--- config.mk ---
export PLATFORM = ihp-sg13g2
export DESIGN_NAME = digit_scan_flat
export DESIGN_NICKNAME = d
export VERILOG_FILES = /design/src/rtl/digit_scan_pkg.sv /design/src/rtl/digit_scan_if.sv /design/src/rtl/digit_scan_prescaler.sv /design/src/rtl/digit_scan.sv /design/src/flat_wrapper.sv
export SDC_FILE = /design/constraint.sdc
export NUM_CORES = 1
export LEC_CHECK = 0
export ABC_AREA = 1
export BUFFER_PORTS_ARGS = -buffer_cell sg13g2_buf_2
export CAP_MARGIN = 40
export CORE_MARGIN = 18
export CORE_UTILIZATION = 51
export DETAILED_ROUTE_END_ITERATION = 8
export PLACE_DENSITY = 0.77
export SKIP_LAST_GASP = 1
export SLEW_MARGIN = 25
export SYNTH_ARGS = -nofsm -noshare
export SYNTH_HDL_FRONTEND = slang
export SYNTH_SLANG_ARGS = --single-unit
--- constraint.sdc ---
create_clock -name clk -period 1.1 [get_ports clk]
set_input_delay 0.055 -clock clk [delete_from_list [all_inputs] [get_ports clk]]
set_output_delay 0.055 -clock clk [all_outputs]
set_load 0.03 [all_outputs]
--- src/rtl/digit_scan_pkg.sv ---
// digit_scan shared display constants.
// Digit count, anode encoding and index width for the scanner.
package digit_scan_pkg;

  localparam int NUM_DIGITS = 4;
  localparam int DIG_W      = 2;

  localparam logic [NUM_DIGITS-1:0] ANODE_OFF = 4'b1111;

  function automatic logic [NUM_DIGITS-1:0] anode_sel(
    input logic [DIG_W-1:0] idx
  );
    return ~(4'b0001 << idx);
  endfunction

endpackage

--- src/rtl/digit_scan_if.sv ---
// digit_scan display bus.
// Master is the value producer, slave is the scanner.
interface digit_scan_if;
  import digit_scan_pkg::*;

  logic [15:0]      value_in;
  logic             load;
  logic [3:0]       dp_in;
  logic             blank_lz;
  logic [3:0]       hex_out;
  logic [DIG_W-1:0] digit_idx;
  logic [3:0]       anode_n;
  logic             dp_n;

  modport master (
    output value_in,
    output load,
    output dp_in,
    output blank_lz,
    input  hex_out,
    input  digit_idx,
    input  anode_n,
    input  dp_n
  );

  modport slave (
    input  value_in,
    input  load,
    input  dp_in,
    input  blank_lz,
    output hex_out,
    output digit_idx,
    output anode_n,
    output dp_n
  );

endinterface

--- src/rtl/digit_scan_prescaler.sv ---
// scan_prescaler: modulo-N counter with terminal-count pulse.
// tc is high on the enabled cycle where the count wraps.
module scan_prescaler #(
  parameter  int N = 4,
  localparam int W = (N > 1) ? $clog2(N) : 1
) (
  input  logic         clk,
  input  logic         rst,
  input  logic         en,
  output logic [W-1:0] cnt,
  output logic         tc
);

  localparam logic [W-1:0] LAST = W'(N - 1);

  logic [W-1:0] cnt_q;
  logic [W-1:0] cnt_d;

  always_comb begin
    cnt_d = cnt_q;
    if (en) begin
      if (cnt_q == LAST) cnt_d = '0;
      else               cnt_d = cnt_q + W'(1);
    end
  end

  always_ff @(posedge clk) begin
    if (rst) cnt_q <= '0;
    else     cnt_q <= cnt_d;
  end

  assign cnt = cnt_q;
  assign tc  = en && (cnt_q == LAST);

endmodule

--- src/rtl/digit_scan.sv ---
// digit_scan: four-digit multiplexed 7-seg scanner.
// Double-buffered value, guard time and leading-zero blanking.
module digit_scan
  import digit_scan_pkg::*;
#(
  parameter int REFRESH_DIV = 50000,
  parameter int GUARD       = 500
) (
  input logic        clk,
  input logic        rst,
  digit_scan_if.slave bus
);

  localparam int PRE_W  = $clog2(REFRESH_DIV);
  localparam int ON_CYC = REFRESH_DIV - GUARD;

  logic [PRE_W-1:0] pre;
  logic             pre_tc;
  logic [DIG_W-1:0] dig;
  logic             frame;

  scan_prescaler #(.N(REFRESH_DIV)) u_pre (
    .clk (clk),
    .rst (rst),
    .en  (1'b1),
    .cnt (pre),
    .tc  (pre_tc)
  );

  scan_prescaler #(.N(NUM_DIGITS)) u_dig (
    .clk (clk),
    .rst (rst),
    .en  (pre_tc),
    .cnt (dig),
    .tc  (frame)
  );

  logic [15:0] pend_val_q, pend_val_d;
  logic [3:0]  pend_dp_q,  pend_dp_d;
  logic [15:0] act_val_q,  act_val_d;
  logic [3:0]  act_dp_q,   act_dp_d;

  // A load on the boundary cycle lands in active via pend_*_d.
  always_comb begin
    pend_val_d = pend_val_q;
    pend_dp_d  = pend_dp_q;
    act_val_d  = act_val_q;
    act_dp_d   = act_dp_q;
    if (bus.load) begin
      pend_val_d = bus.value_in;
      pend_dp_d  = bus.dp_in;
    end
    if (frame) begin
      act_val_d = pend_val_d;
      act_dp_d  = pend_dp_d;
    end
  end

  always_ff @(posedge clk) begin
    if (rst) begin
      pend_val_q <= '0;
      pend_dp_q  <= '0;
      act_val_q  <= '0;
      act_dp_q   <= '0;
    end else begin
      pend_val_q <= pend_val_d;
      pend_dp_q  <= pend_dp_d;
      act_val_q  <= act_val_d;
      act_dp_q   <= act_dp_d;
    end
  end

  logic [NUM_DIGITS-1:0] lz_blank;
  logic                  nz_seen;

  always_comb begin
    lz_blank = '0;
    nz_seen  = 1'b0;
    for (int k = NUM_DIGITS - 1; k >= 1; k--) begin
      nz_seen     = nz_seen | (act_val_q[4*k +: 4] != 4'h0);
      lz_blank[k] = bus.blank_lz & ~nz_seen;
    end
  end

  logic             lit;
  logic [3:0]       hex_q,  hex_d;
  logic [DIG_W-1:0] idx_q,  idx_d;
  logic [3:0]       an_q,   an_d;
  logic             dpn_q,  dpn_d;

  always_comb begin
    lit   = (32'(pre) < 32'(ON_CYC)) && !lz_blank[dig];
    hex_d = act_val_q[4*dig +: 4];
    idx_d = dig;
    an_d  = ANODE_OFF;
    dpn_d = 1'b1;
    if (lit) begin
      an_d  = anode_sel(dig);
      dpn_d = ~act_dp_q[dig];
    end
  end

  always_ff @(posedge clk) begin
    if (rst) begin
      hex_q <= '0;
      idx_q <= '0;
      an_q  <= ANODE_OFF;
      dpn_q <= 1'b1;
    end else begin
      hex_q <= hex_d;
      idx_q <= idx_d;
      an_q  <= an_d;
      dpn_q <= dpn_d;
    end
  end

  assign bus.hex_out   = hex_q;
  assign bus.digit_idx = idx_q;
  assign bus.anode_n   = an_q;
  assign bus.dp_n      = dpn_q;

endmodule

--- src/flat_wrapper.sv ---
// flat-port wrapper written by rule: the top's interface ports become plain ports
module digit_scan_flat import digit_scan_pkg::*;
#(
  parameter int REFRESH_DIV = 50000,
  parameter int GUARD       = 500
)
  (clk, rst, bus_value_in, bus_load, bus_dp_in, bus_blank_lz, bus_hex_out, bus_digit_idx, bus_anode_n, bus_dp_n);
  digit_scan_if bus_i ();
  input logic clk;
  input logic rst;
  input wire logic [$bits(bus_i.value_in)-1:0] bus_value_in;
  input wire logic [$bits(bus_i.load)-1:0] bus_load;
  input wire logic [$bits(bus_i.dp_in)-1:0] bus_dp_in;
  input wire logic [$bits(bus_i.blank_lz)-1:0] bus_blank_lz;
  output wire logic [$bits(bus_i.hex_out)-1:0] bus_hex_out;
  output wire logic [$bits(bus_i.digit_idx)-1:0] bus_digit_idx;
  output wire logic [$bits(bus_i.anode_n)-1:0] bus_anode_n;
  output wire logic [$bits(bus_i.dp_n)-1:0] bus_dp_n;
  assign bus_i.value_in = bus_value_in;
  assign bus_i.load = bus_load;
  assign bus_i.dp_in = bus_dp_in;
  assign bus_i.blank_lz = bus_blank_lz;
  assign bus_hex_out = bus_i.hex_out;
  assign bus_digit_idx = bus_i.digit_idx;
  assign bus_anode_n = bus_i.anode_n;
  assign bus_dp_n = bus_i.dp_n;
  digit_scan #(.REFRESH_DIV(REFRESH_DIV), .GUARD(GUARD)) u_core (.clk(clk), .rst(rst), .bus(bus_i));
endmodule
--- ihp-sg13g2_excerpts/config.mk ---
# Excerpt of ihp-sg13g2/config.mk
# The design's config.mk overrides what is set with ?=.
export DONT_USE_CELLS += \
sg13g2_lgcp_1 \
sg13g2_sighold \
sg13g2_slgcp_1 \
sg13g2_dfrbp_2
export CORE_MARGIN ?= 17.5
export PLACE_DENSITY ?= 0.65
export MIN_ROUTING_LAYER    ?= Metal2
export MAX_ROUTING_LAYER    ?= Metal5
--- ihp-sg13g2_excerpts/tech.lef ---
# Excerpt of ihp-sg13g2/lef/sg13g2_tech.lef
LAYER Metal2
  TYPE ROUTING ;
  DIRECTION VERTICAL ;
  PITCH 0.48 ;
  WIDTH 0.20 ;
END Metal2
LAYER Metal3
  TYPE ROUTING ;
  DIRECTION HORIZONTAL ;
  PITCH 0.42 ;
  WIDTH 0.20 ;
END Metal3
LAYER Metal4
  TYPE ROUTING ;
  DIRECTION VERTICAL ;
  PITCH 0.48 ;
  WIDTH 0.20 ;
END Metal4
LAYER Metal5
  TYPE ROUTING ;
  DIRECTION HORIZONTAL ;
  PITCH 0.42 ;
  WIDTH 0.20 ;
END Metal5
# Excerpt of ihp-sg13g2/lef/sg13g2_stdcell.lef
SITE CoreSite
  CLASS CORE ;
  SIZE 0.48 BY 3.78 ;
END CoreSite
--- ihp-sg13g2_excerpts/setRC.tcl ---
# Excerpt of ihp-sg13g2/setRC.tcl
# Resistance in kohm and capacitance in pF, per um of wire. Final timing uses extracted values instead.
set_layer_rc -layer Metal2 -resistance 2.53519E-03 -capacitance 1.69121E-04
set_layer_rc -layer Metal3 -resistance 1.54329E-03 -capacitance 1.82832E-04
set_layer_rc -layer Metal4 -resistance 6.31424E-04 -capacitance 1.66454E-04
set_layer_rc -layer Metal5 -resistance 6.84051E-04 -capacitance 8.57431E-05
set_wire_rc -signal -resistance 2.07259E-03 -capacitance 1.73072E-04
set_wire_rc -clock -resistance 2.48603E-03 -capacitance 1.44812E-04
--- ihp-sg13g2_excerpts/cells.lib ---
/* Excerpt of the cell library that the flow read, with its values unchanged. It holds, for a
   selection of cell families, the type with the most total area after synthesis. Some cells of the
   worst setup path after layout are included. Delay tables are given for some arcs of that path,
   cut to the rows and columns near its slews and loads. The other tables are samples, cut to their
   first index points. Other cells, attributes and tables are omitted. */
/* ihp-sg13g2/lib/sg13g2_stdcell_typ_1p20V_25C.lib */
library (sg13g2_stdcell_typ_1p20V_25C) {
  delay_model : table_lookup;
  capacitive_load_unit (1,pf);
  leakage_power_unit : "1pW";
  time_unit : "1ns";
  voltage_unit : "1V";
  nom_temperature : 25;
  nom_voltage : 1.2;
  operating_conditions (sg13g2_stdcell_typ_1p20V_25C) {
    process : 1;
    temperature : 25;
    voltage : 1.2;
  }
  power_lut_template (POWER_7x7ds1) {
    variable_1 : input_transition_time;
    variable_2 : total_output_net_capacitance;
  }
  lu_table_template (TIMING_DELAY_7x7ds1) {
    variable_1 : input_net_transition;
    variable_2 : total_output_net_capacitance;
  }
  power_lut_template (passive_POWER_7x1ds1) {
    variable_1 : input_transition_time;
  }
  cell (sg13g2_a22oi_1) {
    area : 10.8486;
    cell_leakage_power : 138.865;
    pin (Y) {
      direction : "output";
      function : "!((A1*A2)+(B1*B2))";
    }
    pin (A1) {
      direction : "input";
      capacitance : 0.00310361;
      rise_capacitance : 0.00308057;
      fall_capacitance : 0.00312665;
    }
    pin (A2) {
      direction : "input";
      capacitance : 0.00309569;
      rise_capacitance : 0.00314706;
      fall_capacitance : 0.00304433;
    }
    pin (B1) {
      direction : "input";
      capacitance : 0.00303787;
      rise_capacitance : 0.00317505;
      fall_capacitance : 0.0029007;
    }
    pin (B2) {
      direction : "input";
      capacitance : 0.00301539;
      rise_capacitance : 0.00307879;
      fall_capacitance : 0.002952;
    }
  }
  cell (sg13g2_dfrbpq_1) {
    area : 48.9888;
    cell_leakage_power : 510.516;
    pin (Q) {
      direction : "output";
      function : "IQ";
    }
    pin (CLK) {
      direction : "input";
      capacitance : 0.00276968;
      rise_capacitance : 0.00296935;
      fall_capacitance : 0.00253673;
      internal_power () {
        rise_power (passive_POWER_7x1ds1) {
          index_1 ("0.0186, 0.0966");
          values ( \
            "0.0110468, 0.0106605" \
          );
        }
      }
    }
    pin (D) {
      direction : "input";
      capacitance : 0.00141962;
      rise_capacitance : 0.00140953;
      fall_capacitance : 0.00142972;
    }
    pin (RESET_B) {
      direction : "input";
      capacitance : 0.00508666;
      rise_capacitance : 0.00509659;
      fall_capacitance : 0.00507838;
    }
    ff (IQ,IQN) {
      clear : "RESET_B'";
      clocked_on : "CLK";
      next_state : "D";
    }
  }
  cell (sg13g2_dfrbpq_2) {
    area : 50.8032;
    pin (Q) {
      direction : "output";
      function : "IQ";
      timing () {
        related_pin : "CLK";
        timing_sense : non_unate;
        timing_type : rising_edge;
        cell_rise (TIMING_DELAY_7x7ds1) {
          index_1 ("0.0186, 0.0966");
          index_2 ("0.001, 0.0468");
          values ( \
            "0.167479, 0.239245", \
            "0.205028, 0.276785" \
          );
        }
      }
    }
    pin (CLK) {
      direction : "input";
      capacitance : 0.00277906;
      rise_capacitance : 0.00297907;
      fall_capacitance : 0.00254571;
    }
    pin (D) {
      direction : "input";
      capacitance : 0.00142328;
      rise_capacitance : 0.00141333;
      fall_capacitance : 0.00143324;
    }
    pin (RESET_B) {
      direction : "input";
      capacitance : 0.00513072;
      rise_capacitance : 0.00514108;
      fall_capacitance : 0.00512209;
    }
    ff (IQ,IQN) {
      clear : "RESET_B'";
      clocked_on : "CLK";
      next_state : "D";
    }
  }
  cell (sg13g2_inv_1) {
    area : 5.4432;
    cell_leakage_power : 63.0032;
    pin (Y) {
      direction : "output";
      function : "!(A)";
    }
    pin (A) {
      direction : "input";
      capacitance : 0.00286745;
      rise_capacitance : 0.0029192;
      fall_capacitance : 0.00281571;
    }
  }
  cell (sg13g2_mux2_1) {
    area : 18.144;
    cell_leakage_power : 246.339;
    pin (X) {
      direction : "output";
      function : "(!S*A0)+(S*A1)";
      internal_power () {
        related_pin : "S";
        rise_power (POWER_7x7ds1) {
          index_1 ("0.0186, 0.0966");
          index_2 ("0.001, 0.0234");
          values ( \
            "0.00907677, 0.00945737", \
            "0.00898543, 0.00934673" \
          );
        }
      }
    }
    pin (A0) {
      direction : "input";
      capacitance : 0.00278055;
      rise_capacitance : 0.00282301;
      fall_capacitance : 0.00273808;
    }
    pin (A1) {
      direction : "input";
      capacitance : 0.00288461;
      rise_capacitance : 0.0029269;
      fall_capacitance : 0.00284232;
    }
    pin (S) {
      direction : "input";
      capacitance : 0.00505031;
      rise_capacitance : 0.00509659;
      fall_capacitance : 0.00500403;
    }
  }
  cell (sg13g2_nand2_1) {
    area : 7.2576;
    cell_leakage_power : 81.2456;
    pin (Y) {
      direction : "output";
      function : "!(A*B)";
    }
    pin (A) {
      direction : "input";
      capacitance : 0.00288593;
      rise_capacitance : 0.00292764;
      fall_capacitance : 0.00284422;
    }
    pin (B) {
      direction : "input";
      capacitance : 0.00297812;
      rise_capacitance : 0.00309603;
      fall_capacitance : 0.0028602;
    }
  }
  cell (sg13g2_nand2b_2) {
    area : 14.5152;
    pin (Y) {
      direction : "output";
      function : "!(!A_N*B)";
      timing () {
        related_pin : "B";
        timing_sense : negative_unate;
        timing_type : combinational;
        cell_rise (TIMING_DELAY_7x7ds1) {
          index_1 ("0.0186, 0.0966, 0.174");
          index_2 ("0.001, 0.0468");
          values ( \
            "0.0202435, 0.0865096", \
            "0.0386663, 0.129232", \
            "0.0476274, 0.162803" \
          );
        }
      }
    }
    pin (A_N) {
      direction : "input";
      capacitance : 0.00219968;
      rise_capacitance : 0.00223209;
      fall_capacitance : 0.00216728;
    }
    pin (B) {
      direction : "input";
      capacitance : 0.00561566;
      rise_capacitance : 0.00570838;
      fall_capacitance : 0.00552294;
    }
  }
  cell (sg13g2_nand3_1) {
    area : 9.072;
    pin (Y) {
      direction : "output";
      function : "!(A*B*C)";
      timing () {
        related_pin : "A";
        timing_sense : negative_unate;
        timing_type : combinational;
        cell_fall (TIMING_DELAY_7x7ds1) {
          index_1 ("0.0966, 0.174");
          index_2 ("0.001, 0.0234");
          values ( \
            "0.0694206, 0.217081", \
            "0.0856332, 0.252329" \
          );
        }
      }
    }
    pin (A) {
      direction : "input";
      capacitance : 0.00287977;
      rise_capacitance : 0.00291574;
      fall_capacitance : 0.0028438;
    }
    pin (B) {
      direction : "input";
      capacitance : 0.00300949;
      rise_capacitance : 0.00311491;
      fall_capacitance : 0.00290407;
    }
    pin (C) {
      direction : "input";
      capacitance : 0.00297917;
      rise_capacitance : 0.00310025;
      fall_capacitance : 0.00285809;
    }
  }
  cell (sg13g2_nand4_1) {
    area : 10.8864;
    pin (Y) {
      direction : "output";
      function : "!(A*B*C*D)";
      timing () {
        related_pin : "A";
        timing_sense : negative_unate;
        timing_type : combinational;
        cell_fall (TIMING_DELAY_7x7ds1) {
          index_1 ("0.0186, 0.0966");
          index_2 ("0.001, 0.0234");
          values ( \
            "0.0571422, 0.23621", \
            "0.0832838, 0.269501" \
          );
        }
      }
    }
    pin (A) {
      direction : "input";
      capacitance : 0.00287103;
      rise_capacitance : 0.00290247;
      fall_capacitance : 0.00283958;
    }
    pin (B) {
      direction : "input";
      capacitance : 0.00301034;
      rise_capacitance : 0.00310698;
      fall_capacitance : 0.00291369;
    }
    pin (C) {
      direction : "input";
      capacitance : 0.00302907;
      rise_capacitance : 0.00313842;
      fall_capacitance : 0.00291972;
    }
    pin (D) {
      direction : "input";
      capacitance : 0.00299934;
      rise_capacitance : 0.00312127;
      fall_capacitance : 0.00287742;
    }
  }
  cell (sg13g2_nor2b_2) {
    area : 12.7008;
    pin (Y) {
      direction : "output";
      function : "!(A+!B_N)";
      timing () {
        related_pin : "A";
        timing_sense : negative_unate;
        timing_type : combinational;
        cell_rise (TIMING_DELAY_7x7ds1) {
          index_1 ("0.0186, 0.0966");
          index_2 ("0.001, 0.0468, 0.078");
          values ( \
            "0.0307219, 0.166918, 0.257092", \
            "0.0513053, 0.202243, 0.292557" \
          );
        }
      }
      timing () {
        related_pin : "B_N";
        timing_sense : positive_unate;
        timing_type : combinational;
        cell_rise (TIMING_DELAY_7x7ds1) {
          index_1 ("0.0186, 0.0966");
          index_2 ("0.001, 0.0468");
          values ( \
            "0.0785573, 0.213982", \
            "0.116584, 0.252127" \
          );
        }
      }
    }
    pin (A) {
      direction : "input";
      capacitance : 0.00567165;
      rise_capacitance : 0.00582798;
      fall_capacitance : 0.00551533;
    }
    pin (B_N) {
      direction : "input";
      capacitance : 0.00268047;
      rise_capacitance : 0.00272502;
      fall_capacitance : 0.00263592;
    }
  }
}
; Cells and area after synthesis, for the excerpt's cell types
[synth_cells_by_type]
columns = lib_cell, count, area_um2
row1 = dfrbpq_1, 69, 3380.2
row2 = mux2_1, 20, 362.9
row3 = inv_1, 62, 337.5
row4 = nand2_1, 43, 312.1
row5 = a22oi_1, 27, 292.9
row6 = nand3_1, 6, 54.4
row7 = nand4_1, 4, 43.5
row8 = nor2b_2, 2, 25.4
row9 = nand2b_2, 1, 14.5
row10 = other types (14), 73, 631.4
row11 = total, 307, 5454.9

; Slew, load and delay along the final worst setup path
; Loads are pin plus wire capacitance. Wire resistance can move a delay away from a plain table lookup.
[layout_launch]
kind = flip-flop to flip-flop
launch_clk_at_ns = 0.3294
[layout_arcs]
columns = lib_cell, arc, edge_in_out, wire_delay_in_ns, input_slew_ns, load_pF, arc_delay_ns, out_arrival_ns
row1 = dfrbpq_2, CLK to Q, rise to rise, 0.0000, 0.0316, 0.0106, 0.1888, 0.5182
row2 = nand2_2, B to Y, rise to fall, 0.0001, 0.0358, 0.0084, 0.0553, 0.5736
row3 = nor2b_2, A to Y, fall to rise, 0.0000, 0.0385, 0.0084, 0.0587, 0.6323
row4 = nand4_1, A to Y, rise to fall, 0.0001, 0.0540, 0.0119, 0.1574, 0.7898
row5 = nor3_2, C to Y, fall to rise, 0.0002, 0.1619, 0.0119, 0.1355, 0.9255
row6 = nand3_1, A to Y, rise to fall, 0.0002, 0.1244, 0.0097, 0.1351, 1.0608
row7 = nor3_2, C to Y, fall to rise, 0.0000, 0.1170, 0.0260, 0.1917, 1.2525
row8 = nand2_2, A to Y, rise to fall, 0.0006, 0.1986, 0.0087, 0.0884, 1.3415
row9 = nand2b_2, B to Y, fall to rise, 0.0000, 0.0648, 0.0036, 0.0356, 1.3772
row10 = nor2b_2, B_N to Y, rise to rise, 0.0000, 0.0268, 0.0024, 0.0866, 1.4638
[layout_path_end]
t_arrival_ns = 1.4639
required_ns = 1.3129
path_slack_ns = -0.1509

==> reports/qor.csv <==
stage;metric;value;unit
run_status;status;finished with violations;
run_status;failed_checks;max-fanout violations, negative setup slack;
place;dp.cells;454;
floorplan;rows;27;
place;dp_slack;-142.9;ps
cells_and_area;diodes;0;
route;wl_metal3;3865;um
synthesis;netlist.area_leader.share;61.97;%
synthesis;synthCells;307;
synthesis;ys_top_cells_by_area;dfrbpq_1 (62%), mux2_1 (6.7%), inv_1 (6.2%), nand2_1 (5.7%), a22oi_1 (5.4%);
clock_tree;cts_max_level;4;
synthesis;seq_area_frac_synth;61.97;%
place;dp_hpwl;7078;um
critical_path;worstPathArrival;1460;ps
sta;slew_headroom;89.15;%
floorplan;tapCellCount;0;
grt;grt_max_degree;17;
floorplan;die_h;139.4;um
synthesis;synth_compound_area_share;7.232;%
synthesis;synth_area_leader_cell;dfrbpq_1;
floorplan;io_pins;35;
power;sw_frac_of_total;14.99;%
sta;hold_viol;0;
sta;drv_fanout;1;
power;pwr-share-comb;4.5;%
route;vias_per_cell;4.929;
sta;fin_crit;1251;ps
clock_tree;clkSlewWorstSetupHoldPaths;30;ps
cells_and_area;area_delta_synth_final;40.24;%
critical_path;end_kind;flop;
place;place_area;6606;um^2
cells_and_area;n_fill_cell;440;
sta;report.final.slew_viol_count;0;
cells_and_area;final_common_cell;tiehi;
clock_tree;cts-buffers-inserted;17;
cells_and_area;final_core_util;72.98;%
synthesis;synth_area;5456;um^2
clock_tree;cts_tree;built;
power;p_per_area;720.0;nW/um^2
route;num_vias;2499;
power;power.total;5509;uW
synthesis;ys_warn_count;1;
power;static-leakage-power;0.2342;uW
synthesis;synth.avg_cell_area;17.77;um^2
worst_hold_path;hp-class;in2reg;
floorplan;dieWidth;139.4;um
sta;rsz0062_at_grt;yes;
power;vdd.ir_drop.worst;9.642;mV
clock_tree;cts.sinks;69;
cells_and_area;stdcell_count;507;
floorplan;start_util;52.04;%
route;first_pass_iters;4;
floorplan;coreArea;10480;um^2
floorplan;die-area;19440;um^2
route;wl_per_cell;19.09;um
power;switchingPower;826.0;uW
synthesis;synth_seq_cells;69;
route;drc;0;
synthesis;yosys.area_share.simple;16.30;%
grt;antenna_found_initial;0;
synthesis;synth_cell_types;23;
grt;grt.overflow.total;0;
place;numPortBuffers;34;
clock_tree;clock_path_buffers;2;
cells_and_area;final_cell_mix;tiehi (69), inv_1 (67), dfrbpq_1 (64);
synthesis;synth_xor_xnor_area_share;0.2661;%
synthesis;synthMuxAreaShare;6.652;%
route;drt-metal2-wl;5378;um
route;routed_wl;9681;um
clock_tree;clock_latency;330;ps
power;clkPwrFrac;33.1;%
critical_path;start_kind;flop;
grt;grt_pass1_wl;15430;um
route;ant_nets;0;
sta;fmax;0.7994;GHz
route;top_layer;Metal4;
cells_and_area;layout-drive-gt1-share;22.68;%
place;gp_congestion;0.4888;
route;wl_metal4;437;um
power;internal-power;4683;uW
grt;grt_pass1_vias;2535;
sta;setup_viol;26;
sta;worst_slack;-150.9;ps
critical_path;crit_fanout;4;
sta;period_share;113.7;%
grt;grt_usage;7.175;%
critical_path;cp.required;1310;ps
sta;fin_skew;3.628;ps
synthesis;synth_comb_area_leader;simple AND/OR/NAND/NOR gates;
run;max_cap_violations;0;
cells_and_area;layout.nets;522;
clock_tree;root_buffer;buf_4;
critical_path;path_class;reg2reg;
cells_and_area;fin_area;7651;um^2
route;initialDrtViolationCount;127;
power;seq_power_share;62.4;%
sta;tightest_slew;272.2;ps
repair_timing:
item | 4_1_cts | 5_1_grt
endpoints found under the setup margin | 30 | 42
hold endpoints to repair | 11 | 3
pin swaps | 1 | 11
setup buffers | 7 | 7
hold buffers | 11 | 3
resized for setup | 19 | 36
gates cloned | 0 | 0
power groups by stage:
stage	Sequential, uW	Combinational (uW)	Clock [uW]
after global routing	3440	274	1970
final	3440	249	1820
after floorplan	3470	120	0
after CTS	3440	223	1850
after detailed placement	3470	184	0
after global placement	3470	180	0
worst max-delay path: stages (launching register included):
cell	delay [ps]
dfrbpq_2	190
nand2_2	60
nor2b_2	60
nand4_1	160
nor3_2	140
nand3_1	140
nor3_2	190
nand2_2	90
nand2b_2	40
nor2b_2	90
final timing paths:
kind / startpoint / to / slack, ps / depth (start not counted)
worst max-delay path: u_core.u_pre.cnt[1] / u_core.u_pre.cnt[15] / -150 / 9
worst min-delay path: bus_dp_in[0] / u_core.pend_dp_q[0] / 10 / 4
worst max register to register: u_core.u_pre.cnt[1] / u_core.u_pre.cnt[15] / -150 / 9
worst min register to register: u_core.act_dp_q[3] / u_core.act_dp_q[3] / 300 / 2
stage by stage:
step | hold slack (ps) | setup TNS, ps
3_3_place_gp | 285.0 | -1443
2_1_floorplan | 247.0 | -117.9
4_1_cts | 0.3939 | -948.6
6_report | 14.48 | -2655
5_1_grt | 2.268 | -6528
3_5_place_dp | 292.0 | -2582
area by class of cell:
type	count	area, um^2	area share (%)
sequential	69	3389	44.30
clock inverter	11	59.88	0.7825
multi-input combinational	166	1836	24.00
clock buffer	17	391.9	5.122
timing repair buffer	113	1121	14.65
tie	69	500.8	6.545
inverter	62	352.0	4.600
metal layers:
metal	vias to the layer above	global-route usage, %
Metal5	-	0
Metal1	1372	-
Metal2	1053	19.82
Metal4	0	0.2420
Metal3	74	9.956
registers in the layout (all words and copies together), names as in the netlist:
| signal | cells |
|---|---|
| u_core.pend_val_q | 16 |
| u_core.bus.anode_n | 4 |
| u_core.act_val_q | 16 |
| u_core.u_dig.cnt | 2 |
| u_core.pend_dp_q | 4 |
| u_core.bus.hex_out | 4 |
| u_core.act_dp_q | 4 |
| u_core.u_pre.cnt | 16 |
| u_core.bus.dp_n | 1 |
| u_core.bus.digit_idx | 2 |
cell usage after synthesis:
master / count
nand2_1: 43
buf_1: 7
nand3b_1: 1
nor2b_1: 1
nor3_2: 2
a21oi_1: 6
inv_1: 62
nor4_1: 1
a22oi_1: 27
nor2_1: 31
mux2_1: 20
buf_2: 2
nand2_2: 2
nor2b_2: 2
tiehi: 1
o21ai_1: 2
xnor2_1: 1
nor3_1: 14
a221oi_1: 2
nand3_1: 6
nand4_1: 4
nand2b_2: 1
dfrbpq_1: 69
logic make-up after synthesis:
| family | count (synthesis) |
|---|---|
| buffers and inverters | 71 |
| muxes | 20 |
| DFF | 69 |
| other | 1 |
| xor gates and xnor gates | 1 |
| AOI/OAI and AO/OA | 37 |
| and+or+nand+nor | 108 |
Note: power is estimated with default switching activity, not from simulation.
